### config.mk
export PLATFORM = asap7
export DESIGN_NAME = sync_fifo_flags
export DESIGN_NICKNAME = d
export VERILOG_FILES = /design/src/rtl/fifo_pkg.sv /design/src/rtl/fifo_ptr.sv /design/src/rtl/sync_fifo_flags.sv
export SDC_FILE = /design/constraint.sdc
export NUM_CORES = 1
export LEC_CHECK = 0
export ABC_AREA = 1
export BUFFER_PORTS_ARGS = -buffer_cell BUFx2_ASAP7_75t_R
export CORE_MARGIN = 0.75
export CORE_UTILIZATION = 60
export CORNER = BC
export DETAILED_ROUTE_END_ITERATION = 8
export HOLD_SLACK_MARGIN = 3.0
export PLACE_DENSITY_LB_ADDON = 0.05
export SETUP_SLACK_MARGIN = 2.0
export SLEW_MARGIN = 20
export SYNTH_ARGS = -nofsm -noshare
export SYNTH_HDL_FRONTEND = slang
export SYNTH_HIERARCHICAL = 1
export SYNTH_MINIMUM_KEEP_SIZE = 0
export SYNTH_SLANG_ARGS = --single-unit
export TNS_END_PERCENT = 5
### constraint.sdc
# times in ps, capacitances in fF
create_clock -name clk -period 520 [get_ports clk]
set_clock_uncertainty 10 [all_clocks]
set_input_delay 26 -clock clk [delete_from_list [all_inputs] [get_ports clk]]
set_output_delay 26 -clock clk [all_outputs]
set_load 1 [all_outputs]
### src/rtl/fifo_pkg.sv
// Shared types and helpers for the flagged synchronous FIFO.
//   fifo_mode_e : read-port mode (registered read or first-word-fall-through)
//   cnt_width() : width needed to hold an occupancy of 0..depth
package fifo_pkg;

   typedef enum logic {
      FIFO_STD  = 1'b0,
      FIFO_FWFT = 1'b1
   } fifo_mode_e;

   function automatic int cnt_width(input int depth);
      return $clog2(depth + 1);
   endfunction

endpackage

### src/rtl/fifo_ptr.sv
// Wrap-around pointer for a FIFO of arbitrary depth.
// Ports:
//   clk : rising-edge clock
//   rst : asynchronous active-high reset, pointer returns to 0
//   inc : advance the pointer by one this cycle
//   ptr : current pointer, 0..DEPTH-1
module fifo_ptr #(
   parameter  int DEPTH = 8,
   localparam int PW    = (DEPTH > 1) ? $clog2(DEPTH) : 1
) (
   input  logic          clk,
   input  logic          rst,
   input  logic          inc,
   output logic [PW-1:0] ptr
);

   logic [PW-1:0] r_ptr;

   // Explicit wrap at DEPTH-1 so non-power-of-two depths stay in range.
   always_ff @(posedge clk or posedge rst) begin
      if (rst) begin
         r_ptr <= '0;
      end else if (inc) begin
         r_ptr <= (r_ptr == PW'(DEPTH - 1)) ? '0 : r_ptr + PW'(1);
      end
   end

   assign ptr = r_ptr;

endmodule

### src/rtl/sync_fifo_flags.sv
// Single-clock FIFO with occupancy count, almost-full/almost-empty
// thresholds and sticky overflow/underflow flags.
// Ports:
//   clk, rst          : clock, asynchronous active-high reset
//   write_en, data_in : push request and data
//   read_en, data_out : pop request and read data (registered or FWFT)
//   full, empty       : count == DEPTH, count == 0
//   almost_full/empty : count >= AF_THRESH, count <= AE_THRESH
//   count             : current occupancy
//   overflow          : sticky, a write was rejected
//   underflow         : sticky, a read was rejected
//   clr_err           : synchronous clear of both sticky flags
module sync_fifo_flags import fifo_pkg::*; #(
   parameter  int DATA_WIDTH = 16,
   parameter  int DEPTH      = 8,
   parameter  int AF_THRESH  = DEPTH - 2,
   parameter  int AE_THRESH  = 1,
   parameter  int FWFT       = 0,
   localparam int CW         = cnt_width(DEPTH)
) (
   input  logic                  clk,
   input  logic                  rst,
   input  logic                  write_en,
   input  logic [DATA_WIDTH-1:0] data_in,
   input  logic                  read_en,
   output logic [DATA_WIDTH-1:0] data_out,
   output logic                  full,
   output logic                  empty,
   output logic                  almost_full,
   output logic                  almost_empty,
   output logic [CW-1:0]         count,
   output logic                  overflow,
   output logic                  underflow,
   input  logic                  clr_err
);

   localparam int PW = (DEPTH > 1) ? $clog2(DEPTH) : 1;

   if (DEPTH < 2) begin : g_bad_depth
      $error("sync_fifo_flags: DEPTH must be >= 2");
   end
   if (AF_THRESH < 1 || AF_THRESH > DEPTH - 1) begin : g_bad_af
      $error("sync_fifo_flags: AF_THRESH must be in 1..DEPTH-1");
   end
   if (AE_THRESH < 0 || AE_THRESH > DEPTH - 2) begin : g_bad_ae
      $error("sync_fifo_flags: AE_THRESH must be in 0..DEPTH-2");
   end
   if (FWFT != 0 && FWFT != 1) begin : g_bad_mode
      $error("sync_fifo_flags: FWFT must be 0 or 1");
   end

   localparam fifo_mode_e MODE = (FWFT == 1) ? FIFO_FWFT : FIFO_STD;

   logic [DATA_WIDTH-1:0] r_mem [DEPTH];
   logic [CW-1:0]         r_count;
   logic                  r_overflow;
   logic                  r_underflow;
   logic [PW-1:0]         w_wr_ptr;
   logic [PW-1:0]         w_rd_ptr;
   logic                  w_full;
   logic                  w_empty;
   logic                  w_wr_acc;
   logic                  w_rd_acc;

   // Flags decode straight off the count register so they all move together.
   assign w_full  = (r_count == CW'(DEPTH));
   assign w_empty = (r_count == '0);

   // A write into a full FIFO is allowed when a pop frees the slot this edge.
   assign w_wr_acc = write_en && (!w_full || read_en);
   assign w_rd_acc = read_en && !w_empty;

   fifo_ptr #(.DEPTH(DEPTH)) u_wr_ptr (
      .clk (clk),
      .rst (rst),
      .inc (w_wr_acc),
      .ptr (w_wr_ptr)
   );

   fifo_ptr #(.DEPTH(DEPTH)) u_rd_ptr (
      .clk (clk),
      .rst (rst),
      .inc (w_rd_acc),
      .ptr (w_rd_ptr)
   );

   // Storage is deliberately left out of reset.
   always_ff @(posedge clk) begin
      if (w_wr_acc) begin
         r_mem[w_wr_ptr] <= data_in;
      end
   end

   always_ff @(posedge clk or posedge rst) begin
      if (rst) begin
         r_count <= '0;
      end else begin
         case ({w_wr_acc, w_rd_acc})
            2'b10:   r_count <= r_count + CW'(1);
            2'b01:   r_count <= r_count - CW'(1);
            default: r_count <= r_count;
         endcase
      end
   end

   // Set beats clear when both happen in the same cycle.
   always_ff @(posedge clk or posedge rst) begin
      if (rst) begin
         r_overflow  <= 1'b0;
         r_underflow <= 1'b0;
      end else begin
         if (write_en && w_full && !read_en) begin
            r_overflow <= 1'b1;
         end else if (clr_err) begin
            r_overflow <= 1'b0;
         end
         if (read_en && w_empty) begin
            r_underflow <= 1'b1;
         end else if (clr_err) begin
            r_underflow <= 1'b0;
         end
      end
   end

   if (MODE == FIFO_FWFT) begin : g_fwft
      // Head word is presented combinationally; zero while empty.
      assign data_out = w_empty ? '0 : r_mem[w_rd_ptr];
   end else begin : g_std
      logic [DATA_WIDTH-1:0] r_dout;

      always_ff @(posedge clk or posedge rst) begin
         if (rst) begin
            r_dout <= '0;
         end else if (w_rd_acc) begin
            r_dout <= r_mem[w_rd_ptr];
         end
      end

      assign data_out = r_dout;
   end

   assign full         = w_full;
   assign empty        = w_empty;
   assign almost_full  = (r_count >= CW'(AF_THRESH));
   assign almost_empty = (r_count <= CW'(AE_THRESH));
   assign count        = r_count;
   assign overflow     = r_overflow;
   assign underflow    = r_underflow;

endmodule

==> impl_metrics.yaml, run 1 <==
outcome:
  outcome: "completed"
clock_tree:
  clk_pin_slew_ps: 13
  cts_sinks: 156
  clockRootBuffer: "BUFx4"
  numCtsBuffers: 17
  cts.htree.levels: 4
  clock_path_buffers: 2
  cts_resized: 0
  cts_tree: "built"
  insertion_delay_ps: 62
floorplanning:
  ioPinCount: 47
  fp.dieW_um: 15.27
  die_h_um: 15.27
  row_count: 50
  coreArea_um2: 185.2
  die_area_um2: 233.1
  initial_core_util: 0.6143
yosys:
  ys_ff_latch: 156
  yosys_warnings: 34
  syn_inst: 885
  ys_seq_area_frac: 0.4215
  synthesis.area_um2: 113.7
  syn_area_per_cell_um2: 0.1285
  synth.distinct_cells: 30
timing:
  period_needed_ps: 295.4
  slew_violations: 0
  worst_slew_pin_slew_ps: 222.2
  fin_crit_sh: 0.5681
  timing.fmax_ghz: 3.385
  hold_violations: 0
  grt_setup_unrepaired: "no"
  max_slew_margin: 0.3057
  report.final.setup_viol: 0
  fin_setup_tns_ps: 0
global_route:
  grt_usage: 0.1119
  grt_max_degree: 83
  overflow: 0
  grt_first_pass_wirelength_um: 3337
  grt_pass1_vias: 7020
drt:
  vias: 7582
  avgViaCountPerCell: 6.758
  drt_iter0_markers: 159
  wl_per_cell_um: 1.823
  drt-pass1-iter-count: 2
  drc: 0
  route.final.wire_length_um: 2045
  antenna_left: 0
placement:
  dpl.cell_count: 1009
  portBuffers: 46
  place.gp.congestion: 0.5543
  dpl.hpwl_um: 1274
setup_path:
  critPathCaptureType: "flop"
  crit_type: "reg -> reg"
  cp_max_fo: 48
  arrival_ps: 341
  crit_path_start_kind: "flop"
  cp.required_ps: 565
finish:
  n_antenna_cell: 0
  final_cell_mix: "128 x BUFx2, 128 x DFFHQNx1, 121 x NAND2x1, 121 x NOR2x1, 116 x INVx1"
  drive_gt1_frac: 0.3356
  fin_nets: 1030
  stdcell_count: 1122
  seqCellArea_um2: 47.94
  multiInputGateArea_um2: 54.49
  nFillCells: 988
  syn2layout_area_growth_pct: 13.50
pwr:
  p_leak_nw: 72.22
  finalPower_mw: 2.755
  powerDensity_nw_per_um2: 21340
  max-vdd-ir-drop_mv: 6.089
hold_path:
  worst_hold_path_type: "in -> reg"
flow_run:
  max-cap-violations: 0
==> where the power goes <==
part	internal, mW	switching [mW]
clock	0.336	0.180
combinational	0.625	0.650
sequential	0.835	0.128
total	1.80	0.958
==> critical path, stage by stage, from the launching register on <==
cell and delay (ps):
DFFASRHQNx1 55, INVx4 25, INVx1 94, OA211x2 73, NOR2x1 12, OAI21x1 9
==> path summary, 6_finish.rpt <==
check | startpoint | end | slack (ps) | depth (start not counted)
min in group asynchronous | rst | u_rd_ptr/ptr[1] | 15 | 7
setup / recovery | u_rd_ptr/ptr[0] | data_out[6] | 225 | 5
hold / removal | read_en | underflow | 6 | 5
setup reg to reg | u_rd_ptr/ptr[0] | data_out[6] | 225 | 5
hold reg to reg | r_mem[3][4] | r_mem[3][4] | 35 | 2
max in group asynchronous | rst | data_out[8] | 440 | 5
==> kinds of logic after synthesis <==
family / share of synthesized area
AO/OA/AOI/OAI: 0.2434
AND/OR/NAND/NOR: 0.2239
buffers and inverters: 0.09832
other: 0.001154
flip-flops: 0.4215
XOR/XNOR: 0.01167
==> layout make-up <==
| type | count | area share |
|---|---|---|
| Inverter | 124 | 0.04416 |
| Clock inverter | 4 | 0.002711 |
| Tap cell | 100 | 0.02259 |
| Timing Repair Buffer | 133 | 0.08042 |
| Sequential cell | 156 | 0.3714 |
| Tie cell | 28 | 0.009487 |
| Clock buffer | 28 | 0.04721 |
| Multi-Input combinational cell | 549 | 0.4221 |
==> cells in the mapped netlist (all sizes together) <==
cell	count	area [µm²]
AND3	8	0.6998
AO21	113	10.64
AO22	1	0.1312
AO32	1	0.1166
AOI21	2	0.2333
BUF	53	5.497
DFFASRHQN	28	10.61
DFFHQN	128	37.32
INV	124	5.686
NAND2	137	12.92
NAND3	6	0.9623
NOR2	122	10.73
NOR3	1	0.1604
OA21	64	6.532
OA211	32	3.732
OAI21	54	6.299
TIEHI	3	0.1312
XNOR2	2	0.3208
XOR2	6	1.006
==> timing repair <==
action                                 CTS  global route
hold buffers                            80             0
setup buffers                            0             0
endpoints found under the hold margin  157             0
==> per-stage QoR <==
step | setup WS [ps] | util | hold slack, ps | area (µm²)
final | 224.6 | 0.6972 | 6.019 | 129.1
after global routing | 216.1 | 0.6972 | 3.292 | 129.1
after CTS | 231.1 | 0.6954 | 3.142 | 128.8
after detailed placement | 233.3 | 0.6291 | 25.20 | 116.5
after global placement | 208.9 | 0.6257 | 24.21 | 115.9
after floorplan | 292.3 | - | 6.719 | 114.8
==> registers in the layout, indices dropped and copies added, names as in the netlist <==
signal / count
r_mem: 128
u_rd_ptr/ptr: 3
underflow: 1
u_wr_ptr/ptr: 3
overflow: 1
count: 4
data_out: 16
==> layer usage <==
metal / routed length, µm / track usage / up-vias
M5: 28 / 0.02174 / 0
M7: 0 / 0 / -
M4: 169 / 0.02275 / 36
M6: 0 / 0 / 0
M3: 991 / 0.2229 / 356
M2: 856 / 0.2782 / 4172
M1: - / - / 3018
No activity file was read; power rests on OpenSTA's default activity.
==> run 2, diff against run 1 <==
==> constraint.sdc (replaced) <==
# times in ps, capacitances in fF
create_clock -name clk -period 300 [get_ports clk]
set_clock_uncertainty 10 [all_clocks]
set_input_delay 15 -clock clk [delete_from_list [all_inputs] [get_ports clk]]
set_output_delay 15 -clock clk [all_outputs]
set_load 1 [all_outputs]
==> impl_metrics.yaml, run 2 (synthesis gave the netlist of run 1 again) <==
clock_tree:
  cts_sinks: 156
  post_cts.repair.setup_buffers: 0
  clk_pin_slew_ps: 12
  cts.htree.levels: 4
  insertion_delay_ps: 63
  cts_tree: "built"
  hold_buffers: 99
  clockRootBuffer: "BUFx4"
  cts_resized: 0
  numCtsBuffers: 17
  clock_path_buffers: 2
setup_path:
  cpMostUsedCell: "NAND2x2"
  path_buf_inv: 3
  cp_max_fo: 32
  worst_path_max_delay_cell: "DFFASRHQNx1"
  crit_type: "reg -> reg"
  crit_path_start_kind: "flop"
  critPathCaptureType: "flop"
  crit_path_cell_trace: "INVx5, NAND2x2, NOR2x2, AOI21x1, BUFx3, NAND2x2, NAND2x1, OA21x2, BUFx2"
  cp.required_ps: 344
  cp_top_family: "simple AND/OR/NAND/NOR gates"
  arrival_ps: 321
  max_stage_delay_ps: 62
hold_path:
  worst_hold_path_type: "in -> reg"
finish:
  largest_register_ffs: 128
  n_antenna_cell: 0
  regMostFlops: "r_mem"
  nFillCells: 934
  final_cell_mix: "147 x BUFx2, 128 x DFFHQNx1, 121 x NAND2x1, 121 x NOR2x1, 116 x INVx1"
  final_common_cell: "BUFx2"
  syn2layout_area_growth_pct: 14.65
  fin_nets: 1056
  drive_gt1_frac: 0.3521
global_route:
  grt_pass1_vias: 7121
  grt_usage: 0.1155
  grt_first_pass_wirelength_um: 3414
  overflow: 0
  grt_max_degree: 75
pwr:
  sw_frac_of_total: 0.3554
  p_leak_nw: 73.27
  p_comb_frac: 0.471
  max-vdd-ir-drop_mv: 9.038
  powerDensity_nw_per_um2: 36090
  p_sw_mw: 1.672
  clkPwrFrac: 0.174
  p_int_mw: 3.033
  seqPwrFrac: 0.355
drt:
  antenna_left: 0
  route.final.wire_length_um: 2101
  drt-pass1-iter-count: 4
  vias: 7643
  avgViaCountPerCell: 6.658
  drc: 0
  drt_iter0_markers: 91
  wl_per_cell_um: 1.830
timing:
  slew_violations: 0
  fin_setup_tns_ps: 0
  worst_slew_pin_slew_ps: 152.7
  timing.fmax_ghz: 3.599
  fin_crit_sh: 0.9263
  period_needed_ps: 277.9
  grt_setup_unrepaired: "no"
  report.final.setup_viol: 0
  fin_hold_ws_ps: 6.750
  hold_violations: 0
  max_slew_margin: 0.5228
  worst_slack_ps: 22.12
floorplanning:
  initial_core_util: 0.6143
  die_area_um2: 233.1
  die_h_um: 15.27
  row_count: 50
  ioPinCount: 47
  fp.dieW_um: 15.27
  coreArea_um2: 185.2
placement:
  place.gp.congestion: 0.5745
  dpl.hpwl_um: 1323
  pre_cts_ws_ps: 36.13
  portBuffers: 46
flow_run:
  max-cap-violations: 0
outcome:
  outcome: "completed"
[run 2: through the flow]
stage	util	power, mW	area, µm²	cells
after global routing	0.7043	4.856	130.4	1148
after CTS	0.7043	4.706	130.4	1148
final	0.7043	4.706	130.4	1148
after global placement	0.6339	3.797	117.4	1017
after detailed placement	0.6339	3.824	117.4	1017
after floorplan	-	3.611	114.8	910
[run 2: power groups by stage]
stage                     combinational, mW  clock, mW  sequential [mW]
final                                  2.22      0.819             1.67
after detailed placement               2.13          0             1.69
after floorplan                        1.94          0             1.67
after CTS                              2.21      0.823             1.67
after global placement                 2.11          0             1.69
after global routing                   2.32      0.845             1.69
[run 2: area by class of cell]
type | instances | area (µm²) | share of cell area
clock inverters | 6 | 0.4957 | 0.003801
repair buffers | 159 | 12.32 | 0.09448
multi-input cells | 549 | 54.49 | 0.4178
flip-flops and latches | 156 | 47.94 | 0.3676
well taps | 100 | 2.916 | 0.02236
inverters | 124 | 5.701 | 0.04372
clock buffers | 26 | 5.322 | 0.04081
tie cells | 28 | 1.225 | 0.009392
[run 2: worst paths after layout]
kind / startpoint / to / slack [ps] / cells after the start
worst max-delay path: count[3] / r_mem[3][0] / 22 / 9
worst min-delay path: read_en / underflow / 7 / 6
worst max register to register: count[3] / r_mem[3][0] / 22 / 9
worst min register to register: r_mem[4][15] / r_mem[4][15] / 36 / 2
max in group asynchronous: rst / data_out[8] / 207 / 7
min in group asynchronous: rst / u_rd_ptr/ptr[2] / 14 / 8
[run 2: worst min-delay path, stage by stage]
cell,delay (ps)
BUFx2,11
BUFx2,12
BUFx2,12
BUFx2,14
AO22x1,14
BUFx2,13
[run 2: metal layers]
layer	track usage	vias up	wire, µm
M6	0	0	0
M3	0.2360	351	1056
M7	0	-	0
M2	0.2789	4182	813
M4	0.02207	40	197
M1	-	3070	-
M5	0.02570	0	34
==> run 3, diff against run 2 <==
--- a/config.mk
+++ b/config.mk
@@ -12,7 +12,7 @@
 export CORNER = BC
 export DETAILED_ROUTE_END_ITERATION = 8
 export HOLD_SLACK_MARGIN = 3.0
-export PLACE_DENSITY_LB_ADDON = 0.05
+export PLACE_DENSITY_LB_ADDON = 0.2
 export SETUP_SLACK_MARGIN = 2.0
 export SLEW_MARGIN = 20
 export SYNTH_ARGS = -nofsm -noshare
==> impl_metrics.yaml, run 3 (synthesis gave the netlist of run 1 again) <==
floorplanning:
  ioPinCount: 47
  die_h_um: 15.27
  initial_core_util: 0.6143
  coreArea_um2: 185.2
  die_area_um2: 233.1
  fp.dieW_um: 15.27
  row_count: 50
timing:
  timing.fmax_ghz: 3.969
  worst_slew_pin_slew_ps: 136.1
  max_slew_margin: 0.5747
  period_needed_ps: 252.0
  report.final.setup_viol: 0
  grt_setup_unrepaired: "no"
  fin_setup_tns_ps: 0
  hold_violations: 0
  slew_violations: 0
  fin_crit_sh: 0.8399
finish:
  n_antenna_cell: 0
  final_cell_mix: "145 x BUFx2, 128 x DFFHQNx1, 121 x NAND2x1, 121 x NOR2x1, 116 x INVx1"
  final_common_cell: "BUFx2"
  largest_register_ffs: 128
  syn2layout_area_growth_pct: 15.34
  fin_nets: 1063
  regMostFlops: "r_mem"
  stdcell_count: 1155
  drive_gt1_frac: 0.3564
  nFillCells: 915
clock_tree:
  cts.htree.levels: 4
  clock_path_buffers: 2
  cts_tree: "built"
  clockRootBuffer: "BUFx4"
  clk_pin_slew_ps: 12
  numCtsBuffers: 17
  cts_resized: 0
  cts_sinks: 156
  insertion_delay_ps: 63
setup_path:
  cp_max_fo: 13
  rr_startpoint: "count[3]"
  critPathCaptureType: "flop"
  r2r-end: "r_mem[5][10]"
  max_stage_delay_ps: 62
  reg2reg_depth: 10
  cp.required_ps: 344
  ff2ff_setup_slack_ps: 48
  crit_path_start_kind: "flop"
  arrival_ps: 296
  worst_path_max_delay_cell: "DFFASRHQNx1"
  crit_type: "reg -> reg"
  cpMostUsedCell: "NAND2x2"
  crit_path_cell_trace: "INVx5, NAND2x2, NOR2x2, AOI21x1, BUFx6f, NAND2x2, BUFx3, NAND2x1, OA21x2, BUFx2"
placement:
  portBuffers: 46
  dpl.hpwl_um: 1404
  place.gp.congestion: 0.5552
  dpl.cell_count: 1025
global_route:
  grt_usage: 0.1145
  grt_max_degree: 42
  grt_first_pass_wirelength_um: 3388
  overflow: 0
  grt_pass1_vias: 7194
drt:
  drc: 0
  route.final.wire_length_um: 2084
  antenna_left: 0
  wl_per_cell_um: 1.804
  drt_iter0_markers: 172
  drt-pass1-iter-count: 4
  avgViaCountPerCell: 6.658
  vias: 7690
hold_path:
  hold-path-cell-count: 7
  min_to: "overflow"
  hold_start: "clr_err"
  worst_hold_path_type: "in -> reg"
pwr:
  max-vdd-ir-drop_mv: 9.336
  p_leak_nw: 74.46
  powerDensity_nw_per_um2: 36080
outcome:
  outcome: "completed"
flow_run:
  max-cap-violations: 0
run 3: changes by cell type in the layout (fill, tap and decap cells not counted), sizes merged:
cell,delta
BUF,+7
run 3: power by group:
group | switching [mW] | internal, mW | leakage, nW
Clock | 0.314 | 0.530 | 5.66
Combinational | 1.14 | 1.08 | 46.4
Sequential | 0.222 | 1.45 | 22.4
run 3: through the flow:
stage	instance area, µm²	hold WS [ps]	utilization	worst slack, ps	power [mW]
2_1_floorplan	114.8	-4.281	-	72.28	3.611
3_3_place_gp	118.0	13.71	0.6373	61.07	3.794
3_5_place_dp	118.0	16.02	0.6373	57.40	3.827
4_1_cts	131.2	4.559	0.7085	51.47	4.733
5_1_grt	131.2	4.136	0.7085	42.20	4.879
6_report	131.2	6.376	0.7085	48.03	4.734
run 3: worst max path at each step:
| stage | from | to | slack, ps | cells after the start |
|---|---|---|---|---|
| after floorplan | count[3] | u_rd_ptr/ptr[2] | 72 | 9 |
| after global placement | count[3] | r_mem[3][2] | 61 | 8 |
| after detailed placement | count[3] | r_mem[1][10] | 57 | 8 |
| after CTS | count[3] | r_mem[6][9] | 51 | 10 |
| after global routing | count[3] | r_mem[3][5] | 42 | 9 |
| final | count[3] | r_mem[5][10] | 48 | 10 |
run 3: cell type report:
cell class / instances / area [µm²] / area share
Tap cell: 100 / 2.916 / 0.02223
Multi-Input combinational cell: 549 / 54.49 / 0.4153
Clock buffer: 26 / 5.570 / 0.04245
Sequential cell: 156 / 47.94 / 0.3654
Timing Repair Buffer: 166 / 12.89 / 0.09824
Inverter: 124 / 5.701 / 0.04345
Tie cell: 28 / 1.225 / 0.009335
Clock inverter: 6 / 0.4666 / 0.003556
run 3: timing repair:
item	in CTS	in global routing
hold endpoints to repair	181	0
setup buffers	0	0
hold buffers	98	0
run 3: routing by layer:
metal,up-vias,wire [µm],GRT usage
M7,-,0,0
M6,0,0,0
M5,0,33,0.02300
M4,33,224,0.03310
M3,397,1014,0.2280
M2,4175,811,0.2755
M1,3085,-,-
run 3: worst max-delay path: cells and delay by family, from the launching register on:
kind | cells | cell delay, ps
and+or+nand+nor | 4 | 58
buffers and inverters | 4 | 74
AOI/OAI and AO/OA | 2 | 31
DFF | 1 | 62
